### config.mk
export PLATFORM = asap7
export DESIGN_NAME = decode_stage
export DESIGN_NICKNAME = d
export VERILOG_FILES = /design/src/rtl/decode_stage.sv
export SDC_FILE = /design/constraint.sdc
export NUM_CORES = 1
export LEC_CHECK = 0
export BUFFER_PORTS_ARGS = -buffer_cell BUFx2_ASAP7_75t_R
export CAP_MARGIN = 20
export CORE_ASPECT_RATIO = 0.7
export CORE_MARGIN = 2
export CORE_UTILIZATION = 57
export CORNER = BC
export CTS_CLUSTER_SIZE = 14
export DETAILED_ROUTE_END_ITERATION = 7
export PLACE_DENSITY_LB_ADDON = 0.12
export SYNTH_ARGS = -nofsm -noshare
export SYNTH_HDL_FRONTEND = slang
export SYNTH_SLANG_ARGS = --single-unit
### constraint.sdc
# times in ps, capacitances in fF
create_clock -name clk -period 338 [get_ports clk]
set_clock_uncertainty 20 [all_clocks]
set_input_delay 0 -clock clk [delete_from_list [all_inputs] [get_ports clk]]
set_output_delay 0 -clock clk [all_outputs]
set_load 1 [all_outputs]
### src/rtl/decode_stage.sv
// ---------------------------------------------------------------------------
// decode_stage
//   Single-entry instruction decode stage with a per-register write
//   scoreboard. An instruction is accepted when the output slot is free (or
//   draining this cycle) and none of its operands is waiting on a write. The
//   decoded bundle appears one cycle after acceptance and is held until the
//   consumer takes it.
//
// Optional feature:
//   DECODE_TRAP_EN - when defined, reserved encodings (class 11 op 0111/1110,
//                    class 10 sub-op 110) are flagged on out_illegal. They
//                    perform no register write and reserve no scoreboard
//                    entry. When undefined, out_illegal is constant 0.
//
// Ports:
//   clk, rst     - clock; synchronous active-high reset
//   in_valid     - instruction offered on in_instr
//   in_instr     - instruction word (decode fields live in bits [15:0])
//   in_ready     - stage accepts in_instr this cycle
//   out_valid    - decoded bundle valid
//   out_ready    - consumer accepts the bundle
//   flush        - drop the held bundle and refuse the current input
//   wb_valid     - a register write retires this cycle
//   wb_addr      - register being retired
//   out_instr    - registered copy of the accepted instruction
//   out_alu_sel  - ALU select
//   out_reg_we   - register write enable
//   out_wr_addr  - register written
//   out_mem_we   - memory write (stores)
//   out_pc_load  - branch taken-path load
//   out_cond     - condition field, bits [10:8]
//   out_illegal  - reserved encoding seen
// ---------------------------------------------------------------------------
module decode_stage #(
  parameter int INSTR_W  = 16,
  parameter int REG_AW   = 3,
  parameter int SB_DEPTH = 3
) (
  input  logic               clk,
  input  logic               rst,
  input  logic               in_valid,
  input  logic [INSTR_W-1:0] in_instr,
  output logic               in_ready,
  output logic               out_valid,
  input  logic               out_ready,
  input  logic               flush,
  input  logic               wb_valid,
  input  logic [REG_AW-1:0]  wb_addr,
  output logic [INSTR_W-1:0] out_instr,
  output logic [3:0]         out_alu_sel,
  output logic               out_reg_we,
  output logic [REG_AW-1:0]  out_wr_addr,
  output logic               out_mem_we,
  output logic               out_pc_load,
  output logic [2:0]         out_cond,
  output logic               out_illegal
);

  localparam int NREG  = 2 ** REG_AW;
  localparam int CNT_W = $clog2(SB_DEPTH + 1);

  logic [1:0]        cls;
  logic [2:0]        sub_op;
  logic [3:0]        op;
  logic [REG_AW-1:0] src_a;
  logic [REG_AW-1:0] src_b;

  assign cls    = in_instr[15:14];
  assign sub_op = in_instr[13:11];
  assign op     = in_instr[7:4];
  assign src_a  = REG_AW'(in_instr[13:11]);
  assign src_b  = REG_AW'(in_instr[10:8]);

  logic [3:0]        dec_alu_sel;
  logic              dec_reg_we;
  logic [REG_AW-1:0] dec_wr_addr;
  logic              dec_mem_we;
  logic              dec_pc_load;
  logic              dec_illegal;
  logic              uses_a;
  logic              uses_b;

  // Field decode of the offered instruction. Source usage is decoded here
  // too so the hazard check only looks at registers the instruction reads.
  always_comb begin
    dec_alu_sel = 4'b0000;
    dec_reg_we  = 1'b0;
    dec_wr_addr = '0;
    dec_mem_we  = 1'b0;
    dec_pc_load = 1'b0;
    dec_illegal = 1'b0;
    uses_a      = 1'b0;
    uses_b      = 1'b0;
    case (cls)
      2'b00: begin
        uses_b      = 1'b1;
        dec_reg_we  = 1'b1;
        dec_wr_addr = src_a;
      end
      2'b01: begin
        uses_a     = 1'b1;
        uses_b     = 1'b1;
        dec_mem_we = 1'b1;
      end
      2'b10: begin
        uses_b      = (sub_op == 3'b001);
        dec_pc_load = (sub_op == 3'b100) || (sub_op == 3'b111);
        if ((sub_op == 3'b000) || (sub_op == 3'b001)) begin
          dec_reg_we  = 1'b1;
          dec_wr_addr = src_b;
        end
        case (sub_op)
          3'b000:                 dec_alu_sel = 4'b1100;
          3'b001, 3'b100, 3'b111: dec_alu_sel = 4'b0000;
          default:                dec_alu_sel = 4'b1111;
        endcase
      end
      default: begin
        uses_a = 1'b1;
        uses_b = 1'b1;
        if ((op <= 4'b1100) && (op != 4'b0101)) begin
          dec_reg_we  = 1'b1;
          dec_wr_addr = src_b;
        end
        case (op)
          4'b0101: dec_alu_sel = 4'b0001;
          4'b0110: dec_alu_sel = 4'b1100;
          default: dec_alu_sel = op;
        endcase
      end
    endcase
`ifdef DECODE_TRAP_EN
    dec_illegal = ((cls == 2'b11) && ((op == 4'b0111) || (op == 4'b1110))) ||
                  ((cls == 2'b10) && (sub_op == 3'b110));
    if (dec_illegal) begin
      dec_reg_we  = 1'b0;
      dec_wr_addr = '0;
      dec_mem_we  = 1'b0;
      dec_pc_load = 1'b0;
      dec_alu_sel = 4'b1111;
    end
`else
    dec_illegal = 1'b0;
`endif
  end

  logic [CNT_W-1:0] sb_cnt [NREG];
  logic             hazard;
  logic             fire;

  // The destination only stalls once its counter is full, so a register can
  // carry up to SB_DEPTH writes in flight; readers wait for the count to
  // drain to zero. Counts are taken from the registered state, so a
  // retirement in the same cycle does not release a stall early.
  always_comb begin
    hazard = (uses_a && (sb_cnt[src_a] != '0)) ||
             (uses_b && (sb_cnt[src_b] != '0)) ||
             (dec_reg_we && (sb_cnt[dec_wr_addr] == CNT_W'(SB_DEPTH)));
  end

  assign in_ready = !rst && !hazard && !flush && (!out_valid || out_ready);
  assign fire     = in_valid && in_ready;

  logic [NREG-1:0] sb_inc;
  logic [NREG-1:0] sb_dec;

  // Per-register increment/decrement requests. A retirement against an
  // empty counter is dropped so the counter never wraps below zero.
  always_comb begin
    sb_inc = '0;
    sb_dec = '0;
    for (int i = 0; i < NREG; i++) begin
      sb_inc[i] = fire && dec_reg_we && (dec_wr_addr == REG_AW'(i));
      sb_dec[i] = wb_valid && (wb_addr == REG_AW'(i)) && (sb_cnt[i] != '0);
    end
  end

  // Scoreboard counters; a simultaneous issue and retirement on the same
  // register cancel out.
  always_ff @(posedge clk) begin
    if (rst) begin
      for (int i = 0; i < NREG; i++) sb_cnt[i] <= '0;
    end else begin
      for (int i = 0; i < NREG; i++) begin
        case ({sb_inc[i], sb_dec[i]})
          2'b10:   sb_cnt[i] <= sb_cnt[i] + CNT_W'(1);
          2'b01:   sb_cnt[i] <= sb_cnt[i] - CNT_W'(1);
          default: sb_cnt[i] <= sb_cnt[i];
        endcase
      end
    end
  end

  // Output bundle register. Loading only on fire keeps the bundle stable
  // while the consumer stalls; flush or a completed handshake empties it.
  always_ff @(posedge clk) begin
    if (rst) begin
      out_valid   <= 1'b0;
      out_instr   <= '0;
      out_alu_sel <= 4'b0000;
      out_reg_we  <= 1'b0;
      out_wr_addr <= '0;
      out_mem_we  <= 1'b0;
      out_pc_load <= 1'b0;
      out_cond    <= 3'b000;
      out_illegal <= 1'b0;
    end else if (fire) begin
      out_valid   <= 1'b1;
      out_instr   <= in_instr;
      out_alu_sel <= dec_alu_sel;
      out_reg_we  <= dec_reg_we;
      out_wr_addr <= dec_wr_addr;
      out_mem_we  <= dec_mem_we;
      out_pc_load <= dec_pc_load;
      out_cond    <= in_instr[10:8];
      out_illegal <= dec_illegal;
    end else if (flush || out_ready) begin
      out_valid <= 1'b0;
    end
  end

endmodule

# Word level (Yosys, flattened, before mapping)

Memory sizes are Yosys's and may differ from the RTL's.
Cells that the tools add are included.

Bits of input ports: 25
Bits in latches: 0
RAM bits: 16
Bits in registers: 30
Memories: 1
Word-level logic and storage cells: 271
Memory bits (read-only): 0
Output and inout port bits: 32

Mux-type cells: 113
Eq/ne operators: 39
Reduce and logical (&&, ||, !) cells: 69
Bitwise gates (word level): 24
Div/mod/pow operators: 0
Magnitude comparators: 1
Multipliers: 0
Shifts and indexed selects: 0
Add/subtract/negate cells: 16

Memories:

| memory | words | bits a word | rd ports | clocked after memory_dff | write ports | RTL line | source |
|---|---|---|---|---|---|---|---|
| sb_cnt | 8     | 2           | 11       | 0                        | 8           | 147      | `logic [CNT_W-1:0] sb_cnt [NREG];` |

Operators with widths:

| kind                                                 | count |
|---|---|
| two-way mux 1 bit                                    | 82 |
| two-way mux 2 bit                                    | 24 |
| logical AND 1 bit                                    | 33 |
| equality test 3 bit (second input constant)          | 10 |
| OR 1 bit                                             | 24 |
| case mux 4 bit (2 select lines)                      | 3 |
| nonzero test 2 bit                                   | 11 |
| equality test 2 bit (second input constant)          | 10 |
| OR reduction 2 bit                                   | 10 |
| equality test 2 x 1 -> 1 bit (second input constant) | 9 |
| adder 2 x 1 -> 2 bit (second input constant)         | 8 |
| subtractor 2 x 1 -> 2 bit (second input constant)    | 8 |
| equality test 3 x 2 -> 1 bit (second input constant) | 4 |
| equality test 3 x 1 -> 1 bit (second input constant) | 3 |
| logical NOT 3 bit                                    | 3 |
| case mux 3 bit (3 select lines)                      | 1 |
| equality test 4 x 3 -> 1 bit (second input constant) | 2 |
| logical OR 1 bit                                     | 6 |
| two-way mux 3 bit                                    | 2 |
| <= comparator 4 bit (second input constant)          | 1 |
| logical NOT 1 bit                                    | 4 |
| != test 4 x 3 -> 1 bit (second input constant)       | 1 |
| case mux 1 bit (3 select lines)                      | 1 |
| OR reduction 3 bit                                   | 1 |
| logical NOT 2 bit                                    | 1 |

# Longest topological paths before layout

An unclocked memory read counts as a cell.

Depth after elaboration: 22
Mapped depth: 11
Gate-level depth less buffers: 9

# Worst setup path after synthesis

No wires, ideal clock.

Path type: input -> register
Start: input in_instr[13]
End: register out_instr[0]
Library setup time: 7.0 ps
Required time: 311.0 ps
Stages: 10
Path buffers: 2
Data arrival time: 257.8 ps
Slack: 53.2 ps
Cells stage by stage: BUFx6f > OR2x6 > AOI221x1 > AOI22x1 > AOI221x1 > AOI21x1 > AOI211x1 > BUFx6f > AO21x1 > OA21x2

Word-level cells in the longest chain between the ends: 13
Elaborated cells between the ends (all ways): 21
Classes of those cells: 2 x eq/ne; 5 x mux; 13 x reduce/logical; 1 x memory

RTL lines:

| item                                                                     | RTL line | source |
|---|---|---|
| start: declaration                                                       | 42       | `input logic [INSTR_W-1:0] in_instr,` |
| equality test 3 x 1 -> 1 bit / logical NOT 3 bit (equally long branches) | 106, 108 |  |
| logical OR 1 bit                                                         | 108      | `if ((sub_op == 3'b000) \|\| (sub_op == 3'b001)) begin` |
| two-way mux 3 bit                                                        | 108      |  |
| case mux 3 bit (3 select lines)                                          | 94       | `case (cls)` |
| memory read (8 x 2 bit)                                                  | -        |  |
| equality test 2 bit                                                      | 158      | `(dec_reg_we && (sb_cnt[dec_wr_addr] == CNT_W'(SB_DEPTH)));` |
| logical AND 1 bit                                                        | 158      |  |
| logical OR 1 bit (*)                                                     | 157      | `(uses_b && (sb_cnt[src_b] != '0)) \|\|` |
| logical NOT 1 bit (*)                                                    | 161      | `assign in_ready = !rst && !hazard && !flush && (!out_valid \|\| out_ready);` |
| logical AND 1 bit (*) (3 in series)                                      | 161      |  |
| logical AND 1 bit (*)                                                    | 162      | `assign fire = in_valid && in_ready;` |
| end signal: assignment                                                   | 209      | `out_instr <= in_instr;` |
| end: declaration                                                         | 49       | `output logic [INSTR_W-1:0] out_instr,` |

Every way passes the cells marked *; elsewhere a longest branch is shown, timed or not.
A chain may end at the register's enable or synchronous reset.

# Worst setup path after layout

Start: input in_instr[15]
End: register out_alu_sel[0]

Word-level cells in the longest chain between the ends: 11
Elaborated cells between the ends (all ways): 22
Classes of those cells: 3 x eq/ne; 5 x mux; 13 x reduce/logical; 1 x memory

RTL lines:

| item                                                                         | RTL line | source |
|---|---|---|
| equality test 2 bit, or another cell as far along                            | 94       |  |
| case mux 3 bit (3 select lines) / OR reduction 2 bit (equally long branches) | -        |  |
| memory read (8 x 2 bit) / two-way mux 1 bit (equally long branches)          | -        |  |
| equality test 2 bit / logical AND 1 bit (equally long branches)              | 158, 156 |  |
| logical AND 1 bit / logical OR 1 bit (equally long branches)                 | 158, 156 |  |
| logical OR 1 bit                                                             | 157      |  |
| logical NOT 1 bit                                                            | 161      |  |
| logical AND 1 bit (3 in series)                                              | 161      |  |
| logical AND 1 bit                                                            | 162      |  |
| end signal: assignment                                                       | 210      | `out_alu_sel <= dec_alu_sel;` |
| end: declaration                                                             | 50       | `output logic [3:0] out_alu_sel,` |

Several ways; a longest one is shown, not always the timed one.

==> metrics.cfg <==
[cells_and_area]
layout.nets = 512
drive_above_1_share = 0.513
antenna_cells = 0
synthToLayoutAreaGrowth_pct = 27.2

[power]
p_int_mw = 0.314
power.density_nw_per_um2 = 8280
ir_drop_mv = 3.36
p_sw_frac = 0.285
pwr-share-clk = 0.252
p_seq_frac = 0.472
p_sw_mw = 0.125
combPwrFrac = 0.276
p_leak_nw = 35.3

[hold_path]
hold_path_depth = 5
hold_class = input port to register

[critical_path]
critPathKind = input port to register
cp-start-kind = input port
cp_slowest_cell = AOI22x1
crit_top_cell = BUFx2
crit_chain = BUFx2 -> BUFx2 -> BUFx2 -> BUFx2 -> INVx1 -> AOI221x1 -> AOI22x1 -> AOI221x1 -> AOI21x1 -> AOI211x1 -> BUFx3 -> OR3x1 -> BUFx2 -> NAND2x1 -> BUFx2
path_max_fanout = 28
crit_arrival_ps = 318
critPathCaptureType = register
worstRegToRegCells = 12
required_ps = 350
slowest_delay_ps = 45

[route]
wl_um = 1030
drc_errors = 0
vias = 3673
avgRoutedWirePerCell_um = 1.93
routed_via_density = 6.84
drtAntennaViolNets = 0
first_iter_violations = 90
dr.pass1.iters = 4

[run_status]
outcome = completed

[clocking]
cts_root_buffer = BUFx2
clockBufferDepth = 2
cts_buffers = 5
ctsResizeCount = 0
clkSlewWorstSetupHoldPaths_ps = 28
cts_tree = done
h-tree-depth = 2
cts.sinks = 43
clock_latency_ps = 42

[floorplanning]
start_util = 0.609
dieArea_um2 = 159
rows = 25
die_h_um = 11.2
core_region_area_um2 = 68.5
io_pins = 57
die_x_um = 14.2

[logic_synthesis]
ys_ff_latch = 43
yosys.area.top_type = DFFHQNx1
yosysUniqueCellTypes = 37
synth_most_common_cell = INVx1
synth_nets = 376
syn-cell-area_um2 = 41.7
seq_area_frac_synth = 0.300
synth_ff_type = DFFHQNx1
synth_commonest_cells = INVx1 (47), DFFHQNx1 (43), AO21x1 (39)
synth_area_per_cell_um2 = 0.119
yosysTopAreaCellShare = 0.300
synthArstFlopShare = 0
synth.area.top_cells = DFFHQNx1 (30%), OA21x2 (8.3%), AO21x1 (8.2%), XNOR2x2 (5.0%), INVx1 (4.9%)
yosys_warnings = 1
synthesis.instances = 351

[timing]
setup_viol = 0
hold_viol = 0
rsz0062_at_grt = false
holdWs_ps = 5.00
fmax_mhz = 3280
tightest_slew_ps = 155
fin_crit_ps = 305
slew_viol_final = 0
setup_tns_ps = 0
min_period_over_period = 0.903
maxSlewHeadroom = 0.515

[place]
gp_congestion = 0.587
numPortBuffers = 55
dp_hpwl_um = 689

[grt]
grt_pass1_wl_um = 1650
grt_max_degree = 31
grt_pass1_vias = 3384
grt-ovfl-total = 0
grt_use_total = 0.0801

[flow_run]
drv_cap = 0

==> per-layer routing <==
layer / routed length (um) / track usage
M2: 386 / 0.187
M3: 469 / 0.150
M4: 147 / 0.0324
M5: 31 / 0.0191
M6: 0 / 0
M7: 0 / 0
==> critical path, delay by kind of cell <==
family          cells  cell delay, ps
simple gates        2              34
buf+inv             8             128
compound gates      5             150
==> timing repair <==
item                      in CTS  in global routing
setup buffers                  0                  0
hold endpoints to repair      37                  0
hold buffers                  94                  0
==> power groups by stage <==
stage | registers [mW] | logic (mW) | clock network (mW)
2_1_floorplan | 0.215 | 0.0720 | 0
3_3_place_gp | 0.215 | 0.0952 | 0
3_5_place_dp | 0.215 | 0.0959 | 0
4_1_cts | 0.207 | 0.120 | 0.111
5_1_grt | 0.208 | 0.127 | 0.117
6_report | 0.207 | 0.122 | 0.111
==> registers in the layout (all words and copies together), names as in the netlist <==
| signal | flops |
|---|---|
| out_instr | 16 |
| sb_cnt | 16 |
| out_alu_sel | 4 |
| out_wr_addr | 3 |
| out_mem_we | 1 |
| out_pc_load | 1 |
| out_reg_we | 1 |
| out_valid | 1 |
==> cell families after synthesis <==
logic type	share of synthesized area
and+or+nand+nor	0.267
AOI/OAI and AO/OA	0.280
buffers and inverters	0.0936
DFF	0.300
xor gates and xnor gates	0.0577
other	0.00105
==> cell usage in the layout, fill, tap and decap left out, types with 2 or more instances in the layout <==
master / instances
AND5x1: 5
OR2x2: 13
BUFx3: 2
OA211x2: 9
AO32x1: 2
AO21x1: 39
OR3x1: 18
NAND2x1: 22
OR3x2: 2
AOI21x1: 3
AOI221x1: 2
OAI21x1: 10
AND3x1: 14
DFFHQNx1: 43
BUFx2: 154
OA31x2: 2
NOR3x1: 3
NOR2x1: 13
XOR2x2: 2
AOI211x1: 2
NAND3x1: 6
XNOR2x2: 13
AND4x1: 4
AND2x2: 11
INVx1: 47
OA21x2: 34
==> through the flow <==
stage               area [um^2]  power [mW]  utilization  setup WS (ps)  cells
finish                     53.1       0.440        0.775           32.8    537
floorplan                  41.7       0.286            -           53.2    351
global route               53.1       0.452        0.775           22.8    537
CTS                        53.1       0.439        0.775           37.2    537
detailed placement         45.5       0.311        0.664           24.3    436
global placement           45.5       0.310        0.664           28.8    436
==> layout make-up <==
class | count | area, um^2
fill | 348 | 15.4
tap | 50 | 1.46
sequential | 43 | 12.5
timing repair buffer | 151 | 11.0
clock buffer | 7 | 0.714
inverter | 47 | 2.06
multi-input combinational | 238 | 25.2
tie | 1 | 0.0437
==> final timing paths <==
kind | start | to | slack (ps)
worst min register to register | out_alu_sel[1] | out_alu_sel[1] | 25
worst min-delay path | in_instr[12] | out_instr[12] | 5
worst max register to register | sb_cnt[0][0] | out_valid | 37
worst max-delay path | in_instr[15] | out_alu_sel[0] | 33
(Power assumes the default switching activity.)
